## src/rtl/imem_boot_arb.sv

```systemverilog
// rtl/imem_boot_arb.sv - IMEM boot loader and fetch/debug port arbiter
// Streams a program image into IMEM under core reset, then arbitrates fetch vs. debug reads.
module imem_boot_arb #(
  parameter int ADDR_WIDTH   = 10,
  parameter int STARVE_LIMIT = 4
) (
  input  logic                  clk,
  input  logic                  reset,
  input  logic                  ld_valid,
  output logic                  ld_ready,
  input  logic [31:0]           ld_data,
  input  logic                  ld_last,
  input  logic                  reload,
  output logic                  core_reset,
  input  logic [ADDR_WIDTH-1:0] fetch_addr,
  input  logic                  fetch_req,
  output logic                  fetch_stall,
  input  logic                  dbg_req,
  input  logic [ADDR_WIDTH-1:0] dbg_addr,
  output logic                  dbg_gnt,
  output logic                  dbg_rvalid,
  output logic [31:0]           dbg_rdata,
  output logic                  imem_we,
  output logic [ADDR_WIDTH-1:0] imem_addr,
  output logic [31:0]           imem_wdata,
  input  logic [31:0]           imem_rdata,
  output logic [ADDR_WIDTH:0]   load_count
);

  typedef enum logic [1:0] {LOAD, SETTLE, RUN} state_t;

  localparam logic [ADDR_WIDTH-1:0] LAST_ADDR = '1;
  localparam logic [ADDR_WIDTH-1:0] PTR_ONE   = ADDR_WIDTH'(1);
  localparam logic [ADDR_WIDTH:0]   CNT_ONE   = (ADDR_WIDTH+1)'(1);
  localparam logic [3:0]            LIMIT     = 4'(STARVE_LIMIT);

  state_t                state;
  logic [ADDR_WIDTH-1:0] wr_ptr;
  logic [3:0]            starve_cnt;
  logic                  rvalid_q;
  logic                  ld_fire;

  always_comb begin
    ld_ready    = 1'b0;
    core_reset  = 1'b1;
    fetch_stall = 1'b1;
    dbg_gnt     = 1'b0;
    imem_we     = 1'b0;
    imem_addr   = '0;
    imem_wdata  = ld_data;
    if (!reset) begin
      case (state)
        LOAD: begin
          ld_ready  = 1'b1;
          imem_we   = ld_valid;
          imem_addr = wr_ptr;
        end
        SETTLE: imem_addr = wr_ptr;
        RUN: begin
          core_reset  = 1'b0;
          dbg_gnt     = dbg_req && (!fetch_req || starve_cnt == LIMIT);
          fetch_stall = dbg_gnt;
          imem_addr   = dbg_gnt ? dbg_addr : fetch_addr;
        end
        default: imem_addr = '0;
      endcase
    end
  end

  assign ld_fire    = ld_ready && ld_valid;
  // Read data path stays purely combinational so no control output ever depends on it.
  assign dbg_rdata  = imem_rdata;
  assign dbg_rvalid = rvalid_q && !reset;

  always_ff @(posedge clk) begin
    if (reset) begin
      state      <= LOAD;
      wr_ptr     <= '0;
      load_count <= '0;
      starve_cnt <= '0;
      rvalid_q   <= 1'b0;
    end else begin
      rvalid_q <= dbg_gnt;
      case (state)
        LOAD: begin
          if (ld_fire) begin
            load_count <= load_count + CNT_ONE;
            // The pointer parks at the top address; a full memory ends the load by itself.
            if (wr_ptr != LAST_ADDR) wr_ptr <= wr_ptr + PTR_ONE;
            if (ld_last || wr_ptr == LAST_ADDR) state <= SETTLE;
          end
        end
        SETTLE: state <= RUN;
        RUN: begin
          if (reload) begin
            state      <= LOAD;
            wr_ptr     <= '0;
            load_count <= '0;
            starve_cnt <= '0;
          end else if (dbg_req && !dbg_gnt) begin
            if (starve_cnt != LIMIT) starve_cnt <= starve_cnt + 4'd1;
          end else begin
            starve_cnt <= '0;
          end
        end
        default: state <= LOAD;
      endcase
    end
  end

endmodule

```

## config.mk

```make
export PLATFORM = asap7
export DESIGN_NAME = imem_boot_arb
export DESIGN_NICKNAME = d
export VERILOG_FILES = /design/src/rtl/imem_boot_arb.sv
export SDC_FILE = /design/constraint.sdc
export NUM_CORES = 1
export LEC_CHECK = 0
export ABC_AREA = 1
export BUFFER_PORTS_ARGS = -buffer_cell BUFx2_ASAP7_75t_R
export CORE_MARGIN = 1
export CORE_UTILIZATION = 40
export CORNER = WC
export CTS_CLUSTER_SIZE = 16
export DETAILED_ROUTE_END_ITERATION = 16
export HOLD_SLACK_MARGIN = 8.0
export PLACE_DENSITY_LB_ADDON = 0.08
export SLEW_MARGIN = 20
export SYNTH_ARGS = -nofsm -noshare
export SYNTH_HDL_FRONTEND = slang
export SYNTH_SLANG_ARGS = --single-unit
```

## constraint.sdc

```tcl
# times in ps, capacitances in fF
create_clock -name clk -period 515 [get_ports clk]
set_input_delay 77.25 -clock clk [delete_from_list [all_inputs] [get_ports clk]]
set_output_delay 77.25 -clock clk [all_outputs]
set_load 2 [all_outputs]
```

## asap7_excerpts/config.mk

```make
# From asap7/config.mk (excerpt)
# The design's config.mk overrides what is set with ?=.
export DONT_USE_CELLS          = *x1p*_ASAP7* *xp*_ASAP7*
export DONT_USE_CELLS          += SDF* ICG*
export MIN_ROUTING_LAYER       ?= M2
export MIN_CLK_ROUTING_LAYER   ?= M4
export MAX_ROUTING_LAYER       ?= M7
```

## asap7_excerpts/tech.lef

```lef
# From asap7/lef/asap7_tech_1x_201209.lef (excerpt)
LAYER M1
  TYPE ROUTING ;
  DIRECTION VERTICAL ;
  PITCH 0.036 ;
  WIDTH 0.018 ;
END M1
LAYER M2
  TYPE ROUTING ;
  DIRECTION HORIZONTAL ;
  WIDTH 0.018 ;
  PITCH 0.045 0.036 ;
END M2
LAYER M3
  TYPE ROUTING ;
  DIRECTION VERTICAL ;
  PITCH 0.036 ;
  WIDTH 0.018 ;
END M3
LAYER M4
  TYPE ROUTING ;
  DIRECTION HORIZONTAL ;
  PITCH 0.048 ;
  WIDTH 0.024 ;
END M4
LAYER M5
  TYPE ROUTING ;
  DIRECTION VERTICAL ;
  PITCH 0.048 ;
  WIDTH 0.024 ;
END M5
LAYER M6
  TYPE ROUTING ;
  DIRECTION HORIZONTAL ;
  PITCH 0.064 ;
  WIDTH 0.032 ;
END M6
LAYER M7
  TYPE ROUTING ;
  DIRECTION VERTICAL ;
  PITCH 0.064 ;
  WIDTH 0.032 ;
  TYPE ROUTING ;
  DIRECTION VERTICAL ;
END M7
# From asap7/lef/asap7sc7p5t_28_R_1x_220121a.lef (excerpt)
SITE asap7sc7p5t
  CLASS CORE ;
  SIZE 0.054 BY 0.270 ;
END asap7sc7p5t
```

## asap7_excerpts/setRC.tcl

```tcl
# From asap7/setRC.tcl (excerpt)
# kohm/um and fF/um, for estimates until the routed wires are extracted.
set_layer_rc -layer M2 -resistance 4.62311E-02 -capacitance 1.84542E-01
set_layer_rc -layer M3 -resistance 3.63251E-02 -capacitance 1.53955E-01
set_layer_rc -layer M4 -resistance 2.03083E-02 -capacitance 1.89434E-01
set_layer_rc -layer M5 -resistance 1.93005E-02 -capacitance 1.71593E-01
set_layer_rc -layer M6 -resistance 1.18619E-02 -capacitance 1.76146E-01
set_layer_rc -layer M7 -resistance 1.25311E-02 -capacitance 1.47030E-01
set_wire_rc -signal -resistance 3.23151E-02 -capacitance 1.73323E-01
set_wire_rc -clock -resistance 5.13971E-02 -capacitance 1.44549E-01
```

## asap7_excerpts/cells.lib

```liberty
/* An excerpt, not the whole library; the values are those that the flow read. Cells: for some kinds
   of gate, the type with the most instances after synthesis of the first run. Some cells of the
   worst setup path after synthesis of the first run are included. Delay tables are given for some
   arcs of that path, cut to the rows and columns near its slews and loads. Of an arc's conditions,
   only those that set its delay on the path are kept. Further tables are examples, with their first
   few index points only. Units and nominal conditions, the same in each file, are given once. Other
   cells, attributes and tables are omitted. */
/* asap7/lib/NLDM/asap7sc7p5t_AO_RVT_SS_nldm_211120.lib.gz */
library (asap7sc7p5t_AO_RVT_SS_nldm_211120) {
  delay_model : table_lookup;
  capacitive_load_unit (1,ff);
  leakage_power_unit : "1pW";
  time_unit : "1ps";
  voltage_unit : "1V";
  nom_temperature : 100;
  nom_voltage : 0.63;
  operating_conditions (PVT_0P63V_100C) {
    process : 1;
    temperature : 100;
    voltage : 0.63;
  }
  lu_table_template (delay_template_7x7_x1) {
    variable_1 : input_net_transition;
    variable_2 : total_output_net_capacitance;
  }
  cell (AOI21x1_ASAP7_75t_R) {
    area : 0.11664;
    pin (Y) {
      direction : output;
      function : "(!A1 * !B) + (!A2 * !B)";
      timing () {
        related_pin : "B";
        timing_sense : negative_unate;
        timing_type : combinational;
        when : "(A1 * !A2)";
        cell_rise (delay_template_7x7_x1) {
          index_1 ("20, 40, 80");
          index_2 ("2.88, 5.76, 11.52, 23.04");
          values ( \
            "33.5064, 51.896, 88.2735, 161.183", \
            "39.7861, 58.305, 94.8436, 167.674", \
            "51.1951, 71.2068, 107.711, 180.429" \
          );
        }
      }
    }
    pin (A1) {
      direction : input;
      capacitance : 1.02945;
    }
    pin (A2) {
      direction : input;
      capacitance : 0.885352;
    }
    pin (B) {
      direction : input;
      capacitance : 1.06635;
    }
  }
}
/* asap7/lib/NLDM/asap7sc7p5t_INVBUF_RVT_SS_nldm_220122.lib.gz */
library (asap7sc7p5t_INVBUF_RVT_SS_nldm_211120) {
  lu_table_template (delay_template_7x7_x1) {
    variable_1 : input_net_transition;
    variable_2 : total_output_net_capacitance;
  }
  power_lut_template (power_template_7x7_x1) {
    variable_1 : input_transition_time;
    variable_2 : total_output_net_capacitance;
  }
  cell (BUFx2_ASAP7_75t_R) {
    area : 0.0729;
    leakage_power () {
      value : 1885.9;
    }
    pin (Y) {
      direction : output;
      function : "A";
      internal_power () {
        related_pin : "A";
        rise_power (power_template_7x7_x1) {
          index_1 ("5, 10");
          index_2 ("1.44, 2.88");
          values ( \
            "0.136934, 0.143171", \
            "0.135041, 0.141069" \
          );
        }
      }
    }
    pin (A) {
      direction : input;
      capacitance : 0.5065;
    }
  }
  cell (INVx1_ASAP7_75t_R) {
    area : 0.04374;
    leakage_power () {
      value : 707.158;
    }
    pin (Y) {
      direction : output;
      function : "!A";
    }
    pin (A) {
      direction : input;
      capacitance : 0.578766;
    }
  }
  cell (INVx3_ASAP7_75t_R) {
    area : 0.0729;
    pin (Y) {
      direction : output;
      function : "!A";
      timing () {
        related_pin : "A";
        timing_sense : negative_unate;
        timing_type : combinational;
        cell_fall (delay_template_7x7_x1) {
          index_1 ("20, 40, 80, 160");
          index_2 ("1.44, 2.88, 5.76");
          values ( \
            "11.2209, 14.3869, 19.3142", \
            "14.9617, 19.5175, 26.2252", \
            "19.9924, 26.2912, 36.0137", \
            "26.8484, 35.6306, 49.2485" \
          );
        }
      }
    }
    pin (A) {
      direction : input;
      capacitance : 1.64217;
    }
  }
}
/* asap7/lib/NLDM/asap7sc7p5t_SEQ_RVT_SS_nldm_220123.lib */
library (asap7sc7p5t_SEQ_RVT_SS_nldm_220123) {
  lu_table_template (delay_template_7x7) {
    variable_1 : input_net_transition;
    variable_2 : total_output_net_capacitance;
  }
  cell (DFFHQNx1_ASAP7_75t_R) {
    area : 0.2916;
    pin (QN) {
      direction : output;
      function : "IQN";
      timing () {
        related_pin : "CLK";
        timing_sense : non_unate;
        timing_type : rising_edge;
        cell_fall (delay_template_7x7) {
          index_1 ("5, 10, 20");
          index_2 ("2.88, 5.76");
          values ( \
            "90.3294, 109.369", \
            "92.1511, 111.196", \
            "95.7604, 114.813" \
          );
        }
      }
    }
    pin (CLK) {
      direction : input;
      capacitance : 0.446638;
    }
    pin (D) {
      direction : input;
      capacitance : 0.524726;
    }
    ff (IQN,IQNN) {
      clocked_on : "CLK";
      next_state : "!D";
    }
  }
}
/* asap7/lib/NLDM/asap7sc7p5t_SIMPLE_RVT_SS_nldm_211120.lib.gz */
library (asap7sc7p5t_SIMPLE_RVT_SS_nldm_211120) {
  lu_table_template (delay_template_7x7_x1) {
    variable_1 : input_net_transition;
    variable_2 : total_output_net_capacitance;
  }
  power_lut_template (power_template_7x7_x1) {
    variable_1 : input_transition_time;
    variable_2 : total_output_net_capacitance;
  }
  cell (NAND2x1_ASAP7_75t_R) {
    area : 0.08748;
    leakage_power () {
      value : 1019.9;
    }
    pin (Y) {
      direction : output;
      function : "(!A) + (!B)";
      internal_power () {
        related_pin : "B";
        rise_power (power_template_7x7_x1) {
          index_1 ("5, 10, 20");
          index_2 ("0.72, 1.44");
          values ( \
            "0.154834, 0.159677", \
            "0.148475, 0.154539", \
            "0.143537, 0.146808" \
          );
        }
      }
    }
    pin (A) {
      direction : input;
      capacitance : 0.924899;
    }
    pin (B) {
      direction : input;
      capacitance : 0.924444;
    }
  }
  cell (NAND2x2_ASAP7_75t_R) {
    area : 0.1458;
    pin (Y) {
      direction : output;
      function : "(!A) + (!B)";
      timing () {
        related_pin : "B";
        timing_sense : negative_unate;
        timing_type : combinational;
        cell_rise (delay_template_7x7_x1) {
          index_1 ("10, 20, 40");
          index_2 ("1.44, 2.88");
          values ( \
            "14.2328, 19.1879", \
            "17.7064, 22.496", \
            "23.2688, 29.5775" \
          );
        }
      }
    }
    pin (A) {
      direction : input;
      capacitance : 1.79122;
    }
    pin (B) {
      direction : input;
      capacitance : 1.91095;
    }
  }
  cell (NOR2x1_ASAP7_75t_R) {
    area : 0.08748;
    leakage_power () {
      value : 1352.53;
    }
    pin (Y) {
      direction : output;
      function : "(!A * !B)";
    }
    pin (A) {
      direction : input;
      capacitance : 0.940205;
    }
    pin (B) {
      direction : input;
      capacitance : 0.955654;
    }
  }
  cell (NOR2x2_ASAP7_75t_R) {
    area : 0.1458;
    pin (Y) {
      direction : output;
      function : "(!A * !B)";
      timing () {
        related_pin : "B";
        timing_sense : negative_unate;
        timing_type : combinational;
        cell_fall (delay_template_7x7_x1) {
          index_1 ("20, 40");
          index_2 ("1.44, 2.88, 5.76, 11.52");
          values ( \
            "15.6109, 19.4243, 26.5561, 40.7421", \
            "20.764, 25.9905, 34.0992, 48.1849" \
          );
        }
      }
    }
    pin (A) {
      direction : input;
      capacitance : 1.81013;
    }
    pin (B) {
      direction : input;
      capacitance : 1.92722;
    }
  }
}
```

# The excerpt's cells in the synthesized netlist of the first run
synth_cell_usage:
  columns: ["cell_type", "n", "total_area_um2"]
  rows:
  - ["BUFx2", 70, 5.103]
  - ["NAND2x1", 42, 3.674]
  - ["INVx1", 36, 1.575]
  - ["NOR2x1", 35, 3.062]
  - ["DFFHQNx1", 28, 8.165]
  - ["AOI21x1", 24, 2.799]
  - ["NAND2x2", 4, 0.583]
  - ["NOR2x2", 3, 0.437]
  - ["INVx3", 1, 0.073]
  - ["other types (16)", 85, 9.433]
  - ["total", 328, 34.905]

# Cell delays on the worst setup path before layout of the first run
# Ideal clock, no wire load.
synth_path_start:
  path_type: "reg2reg"
  launch_clock_arrival_ps: 0.0
synth_arcs:
  columns: ["cell_type", "pins", "edge_in_out", "in_slew_ps", "fanout", "load_fF", "arc_delay_ps"]
  rows:
  - ["DFFHQNx1", "CLK->QN", "rise->fall", 0.0, 2, 4.08, 96.4]
  - ["INVx4", "A->Y", "fall->rise", 66.1, 4, 5.11, 29.9]
  - ["NOR2x2", "B->Y", "rise->fall", 36.0, 5, 5.34, 31.4]
  - ["NAND2x2", "B->Y", "fall->rise", 35.3, 2, 2.68, 27.1]
  - ["NAND2x2", "A->Y", "rise->fall", 31.4, 3, 3.34, 21.5]
  - ["NOR2x2", "B->Y", "fall->rise", 22.7, 10, 8.95, 41.9]
  - ["INVx3", "A->Y", "rise->fall", 70.6, 3, 2.53, 23.3]
  - ["AOI21x1", "B->Y", "fall->rise", 24.8, 9, 8.41, 70.2]
  - ["NOR2x1", "B->Y", "rise->fall", 127.6, 1, 0.94, 36.9]
  - ["NOR2x1", "A->Y", "fall->rise", 37.8, 1, 0.52, 20.4]
synth_path_end:
  arrival_ps: 399.0
  required_ps: 485.0
  slack_ps: 86.0

==> results.txt, run 1 <==
Endpoints failing setup -> 0
CP startpoint kind -> flop
Required time worst endpoint -> 438 ps
Crit path max-delay family -> flip-flops
Fin Setup TNS -> 0 ps
Clk buf depth -> 2
Final hold violation count -> 0
# DRC -> 0
Synth Area per Inst -> 0.106 µm²
Max incr delay on CP -> 100 ps
Most numerous cell on the critical path -> OAI21x1
Seq/Total Area, Yosys -> 23.4%
Cell Area, Synth -> 34.9 µm²
GRT Total Usage -> 6.52%
Routed Wire Length -> 670 µm
Drt wl/cell -> 1.67 µm
# hold bufs at CTS -> 0
Sequential cell area -> 8.16 µm²
Layout area overhead -> 7.85%
Wire length on M3 -> 298 µm
Hold path depth -> 3
CP Cell Sequence -> NAND2x1 > OAI21x1 > NAND2x2 > BUFx6f > OA21x2 > OAI21x1 > AOI21x1 > BUFx3
Largest net degree at the start of global routing -> 23
Detailed placer's ending HPWL -> 531 µm
H-tree levels -> 1
Crit path DAT -> 422 ps
GRT overflow -> 0
Worst-margin pin slew -> 163 ps
WP buf/inv -> 2
Final Cycle Share -> 96.9%
Area of the multi-input gates -> 19.6 µm²
Vias in the first global route -> 2355
Tmin final -> 499 ps
Die Ht -> 11.3 µm
Most frequent cells in the layout -> BUFx2, NAND2x1, NOR2x1, INVx1, DFFHQNx1
TritonRoute pass-1 iters -> 2
Leading cell type in the layout, fill and taps excluded -> BUFx2
Via/cell ratio -> 5.92
Routability Congestion -> 0.508
Die ar. -> 129 µm²
CP max FO -> 8
Seq cells post-synth -> 28
Clk Latency, worst-skew pair -> 81 ps
M2 Routed Length -> 259 µm
Synth cell types -> 25
Slowest-stage cell, CP -> DFFHQNx1
Top-Level Pins -> 182
Filler cell count -> 499
CTS clk-pin slew, worst paths -> 80 ps
Power per Cell Area -> 3330 nW/µm²
Rows -> 34
Status -> finished, final reports clean
Initial Utilization -> 40.9%
Fin util -> 44.2%
Cells after synthesis -> 328
Die X -> 11.3 µm
Levels on crit path -> 8
Max cap viols -> 0
Min Hold Slack -> 25.6 ps
WL M4 -> 58 µm
Setup CP Type -> reg2out
Violation count after the first detailed-routing iteration -> 20
First-pass GRT wire length -> 1070 µm
Maximum vdd drop -> 1.05 mV
CP Capture Type -> output pin
CTS tree -> done
Fmax -> 2000 MHz
Post-route clock skew -> 9.75 ps
RSZ-0062 raised after global routing -> true
Slew Limit Headroom -> 49.2%
Yosys warning count -> 1
Post-route ant nets -> 0
Leak pwr -> 492 nW
Proportion of layout cells with a drive suffix above 1 -> 36.6%
Clock sink count -> 28
Slew Viols, Final -> 0
DR vias -> 2375
Layout net count -> 425
Antenna diodes -> 0
Synth Net Count -> 419
PortBufs -> 53
Hold Crit Class -> in2reg
Clock buffer count from CTS -> 3
Worst r2r path cells -> 9
Core area -> 85.3 µm²
Root Buffer -> BUFx2
-- cell type report --
type | instances | share of cell area, %
inverters | 40 | 5.15
multi-input cells | 188 | 51.9
well taps | 68 | 5.27
clock inverters | 1 | 0.194
flip-flops and latches | 28 | 21.7
repair buffers | 73 | 15.2
clock buffers | 3 | 0.581
-- worst reg2reg max path: stages, from the launching register on --
cell and delay (ps):
DFFHQNx1 112, BUFx2 46, NAND2x2 21, AO21x2 33, NAND2x2 20, NOR2x2 46
INVx3 26, AOI21x1 83, NOR2x1 44, NOR2x1 22
-- cell families after synthesis --
kind of cell	Yosys count	share of synthesized area [%]
and+or+nand+nor	110	30.0
buffers and inverters	112	20.9
AOI/OAI and AO/OA	73	23.4
DFF	28	23.4
xor gates and xnor gates	5	2.30
-- report_power, final --
group | leakage [nW] | internal [W] | switching, W | total (W)
sequential | 72.0 | 0.0000547 | 0.00000212 | 0.0000569
combinational | 416 | 0.0000180 | 0.0000285 | 0.0000470
clock | 3.89 | 0.00000550 | 0.0000161 | 0.0000216
total | 492 | 0.0000782 | 0.0000467 | 0.000125
-- metal layers --
metal / track usage, % / share of wire (%) / vias to the layer above
M2: 13.3 / 39 / 1171
M3: 12.8 / 44 / 76
M6: 0.767 / 0.60 / 0
M1: - / - / 975
M7: 0 / 0 / -
M5: 2.56 / 7.2 / 24
M4: 2.76 / 8.7 / 129
-- cells in the mapped netlist (all sizes together) --
| library cell | count | area (µm²) |
|---|---|---|
| AOI21 | 24 | 2.80 |
| AND4 | 1 | 0.102 |
| NOR2 | 38 | 3.50 |
| XOR2 | 5 | 0.802 |
| INV | 40 | 1.91 |
| AND3 | 9 | 0.787 |
| OR3 | 2 | 0.175 |
| AOI211 | 2 | 0.350 |
| NAND3 | 4 | 0.642 |
| NAND2 | 46 | 4.26 |
| NOR3 | 2 | 0.321 |
| AND2 | 8 | 0.700 |
| OAI21 | 22 | 2.57 |
| AO21 | 9 | 0.802 |
| DFFHQN | 28 | 8.16 |
| BUF | 72 | 5.39 |
| OA21 | 16 | 1.63 |
-- registers in the layout, summed over array words and instances, names as in the netlist --
name and flops:
load_count 11, wr_ptr 10, starve_cnt 4, state 2, rvalid_q 1
-- worst paths after layout --
check                start            end  slack, ps
min reg2reg  load_count[3]  load_count[3]         94
max reg2reg       state[0]      wr_ptr[2]         41
max          starve_cnt[0]   imem_addr[6]         16
min                ld_last       state[0]         26
-- repair_timing --
action	4_1_cts	5_1_grt
resized for setup	10	9
pin swaps	2	12
setup buffers	9	3
endpoints found under the setup margin	12	10
gates cloned	0	0
-- metrics by stage --
step	power (W)	worst slack, ps	area [µm²]	std cells
after detailed placement	0.000104	28.2	36.0	385
after global routing	0.000130	-3.17	37.6	401
after floorplan	0.000104	86.0	34.9	328
after CTS	0.000126	2.31	37.2	398
final	0.000125	16.1	37.6	401
after global placement	0.000104	33.4	36.0	385
(Power assumes the default switching activity.)
==> run 2, diff against run 1 <==
--- a/config.mk
+++ b/config.mk
@@ -6,12 +6,12 @@
 export NUM_CORES = 1
 export LEC_CHECK = 0
 export ABC_AREA = 1
-export BUFFER_PORTS_ARGS = -buffer_cell BUFx2_ASAP7_75t_R
 export CORE_MARGIN = 1
 export CORE_UTILIZATION = 40
 export CORNER = WC
 export CTS_CLUSTER_SIZE = 16
 export DETAILED_ROUTE_END_ITERATION = 16
+export DONT_BUFFER_PORTS = 1
 export HOLD_SLACK_MARGIN = 8.0
 export PLACE_DENSITY_LB_ADDON = 0.08
 export SLEW_MARGIN = 20
==> results.txt, run 2 (synthesis gave the netlist of run 1 again) <==
Worst-margin pin slew -> 170 ps (was 163 ps)
Fin Setup TNS -> 0 ps (unchanged)
Final Power -> 0.000118 W (was 0.000125 W)
Reg2reg setup slack -> 39 ps (was 41 ps)
Maximum vdd drop -> 1.05 mV (about the same)
Setup crit start -> state[0] (was starve_cnt[0])
Setup CP Type -> reg2out (unchanged)
Slew Limit Headroom -> 46.8% (was 49.2%)
Clk Latency, worst-skew pair -> 82 ps (was 81 ps)
CP max FO -> 9 (was 8)
Wire length on M3 -> 263 µm (was 298 µm)
Root Buffer -> BUFx2 (unchanged)
Rows -> 34 (unchanged)
Violation count after the first detailed-routing iteration -> 22 (was 20)
Power per Cell Area -> 3580 nW/µm² (was 3330 nW/µm²)
Fmax -> 2030 MHz (was 2000 MHz)
Clock sink count -> 28 (unchanged)
CP startpoint kind -> flop (unchanged)
DR vias -> 2206 (was 2375)
Initial Utilization -> 40.9% (unchanged)
Layout net count -> 366 (was 425)
Final hold violation count -> 0 (unchanged)
Routed Wire Length -> 648 µm (was 670 µm)
Hold Crit Class -> in2reg (unchanged)
Status -> finished, final reports clean (unchanged)
Via/cell ratio -> 6.45 (was 5.92)
Clk buf depth -> 2 (unchanged)
Die Ht -> 11.3 µm (unchanged)
Tmin final -> 492 ps (was 499 ps)
Filler cell count -> 468 (was 499)
Leading cell type in the layout, fill and taps excluded -> NAND2x1 (was BUFx2)
Worst r2r src -> state[0] (unchanged)
CTS tree -> done (unchanged)
Endpoints failing setup -> 0 (unchanged)
GRT Total Usage -> 6.38% (was 6.52%)
GRT overflow -> 0 (unchanged)
CP Capture Type -> output pin (unchanged)
Post-route ant nets -> 0 (unchanged)
Largest net degree at the start of global routing -> 17 (was 23)
TritonRoute pass-1 iters -> 2 (unchanged)
Drt wl/cell -> 1.89 µm (was 1.67 µm)
Proportion of layout cells with a drive suffix above 1 -> 22.3% (was 36.6%)
H-tree levels -> 1 (unchanged)
PortBufs -> 0 (was 53)
Top reg by flops -> load_count (unchanged)
WL M4 -> 69 µm (was 58 µm)
Routability Congestion -> 0.519 (was 0.508)
Clock buffer count from CTS -> 3 (unchanged)
Final Cycle Share -> 95.5% (was 96.9%)
Max cap viols -> 0 (unchanged)
Core area -> 85.3 µm² (unchanged)
Top flop regs -> load_count (11), wr_ptr (10), starve_cnt (4) (unchanged)
Required time worst endpoint -> 438 ps (about the same)
Hold path start -> reset (was ld_last)
Post-route clock skew -> 9.24 ps (was 9.75 ps)
M2 Routed Length -> 256 µm (was 259 µm)
# DRC -> 0 (unchanged)
Crit path DAT -> 414 ps (was 422 ps)
Dpl cell area -> 31.9 µm² (was 36.0 µm²)
CTS clk-pin slew, worst paths -> 82 ps (was 80 ps)
Slew Viols, Final -> 0 (unchanged)
Detailed placer's ending HPWL -> 499 µm (was 531 µm)
RSZ-0062 raised after global routing -> false (was true)
Top-Level Pins -> 182 (unchanged)
Leak pwr -> 381 nW (was 492 nW)
First-pass GRT wire length -> 1030 µm (was 1070 µm)
Largest register FFs -> 11 (unchanged)
Vias in the first global route -> 2116 (was 2355)
Die X -> 11.3 µm (unchanged)
Antenna diodes -> 0 (unchanged)
Final instance area -> 32.9 µm² (was 37.6 µm²)
Most frequent cells in the layout -> NAND2x1, INVx1, NOR2x1, DFFHQNx1, AOI21x1 (was BUFx2, NAND2x1, NOR2x1, INVx1, DFFHQNx1)
Layout area overhead -> -5.77% (was 7.85%)
Die ar. -> 129 µm² (unchanged)
Min Hold Slack -> 12.7 ps (was 25.6 ps)
-- run 2: changes by cell type in the layout (fill, tap and decap cells not counted) --
cell	previous run	this run
BUFx2	61	16
INVx1	34	35
NAND2x2	6	5
BUFx3	12	1
INVx2	3	2
NAND2x1	40	41
BUFx6f	3	0
-- run 2: timing repair --
item / 4_1_cts / 5_1_grt
hold buffers: 2 / 0
setup buffers: 3 / 3
endpoints found under the setup margin: 10 / 10
endpoints found under the hold margin: 16 / 0
cloned: 0 / 0
gates resized for setup: 3 / 0
pin swaps: 0 / 2
-- run 2: cell type report --
type	count	area (µm²)	share of cell area (%)
clock buffer	3	0.219	0.665
clock inverter	1	0.0729	0.222
inverter	40	1.92	5.85
multi-input combinational	188	19.5	59.3
sequential	28	8.16	24.8
tap	68	1.98	6.03
timing repair buffer	14	1.04	3.15
-- run 2: worst max-delay path: stages, from the launching register on --
cell      delay [ps]
DFFHQNx1         110
INVx4             26
NOR2x2            36
BUFx2             66
OA21x2            46
OAI21x1           17
AOI21x1           31
-- run 2: where the power goes --
part           switching [W]  internal (W)  leakage, nW
combinational      0.0000258     0.0000125          305
sequential        0.00000224     0.0000547         72.0
clock              0.0000166    0.00000551         3.89
total              0.0000447     0.0000727          381
-- run 2: metrics by stage --
step	std cells	setup WS [ps]	utilization [%]
floorplan	328	86.0	-
global placement	330	42.2	37.4
detailed placement	330	36.6	37.4
CTS	339	3.79	38.3
global route	342	2.57	38.6
finish	342	23.3	38.6
-- run 2: metal layers --
metal	global-route usage (%)	vias up	part of all wire (%)
M1	-	857	-
M2	14.4	1094	40
M3	11.1	100	41
M4	2.86	131	11
M5	2.66	24	8.3
M6	0.767	0	0.62
M7	0	-	0
-- run 2: worst paths after layout --
kind / end / depth (start not counted)
setup / recovery: imem_addr[0] / 6
hold / removal: load_count[10] / 2
setup reg to reg: wr_ptr[2] / 9
hold reg to reg: load_count[3] / 2
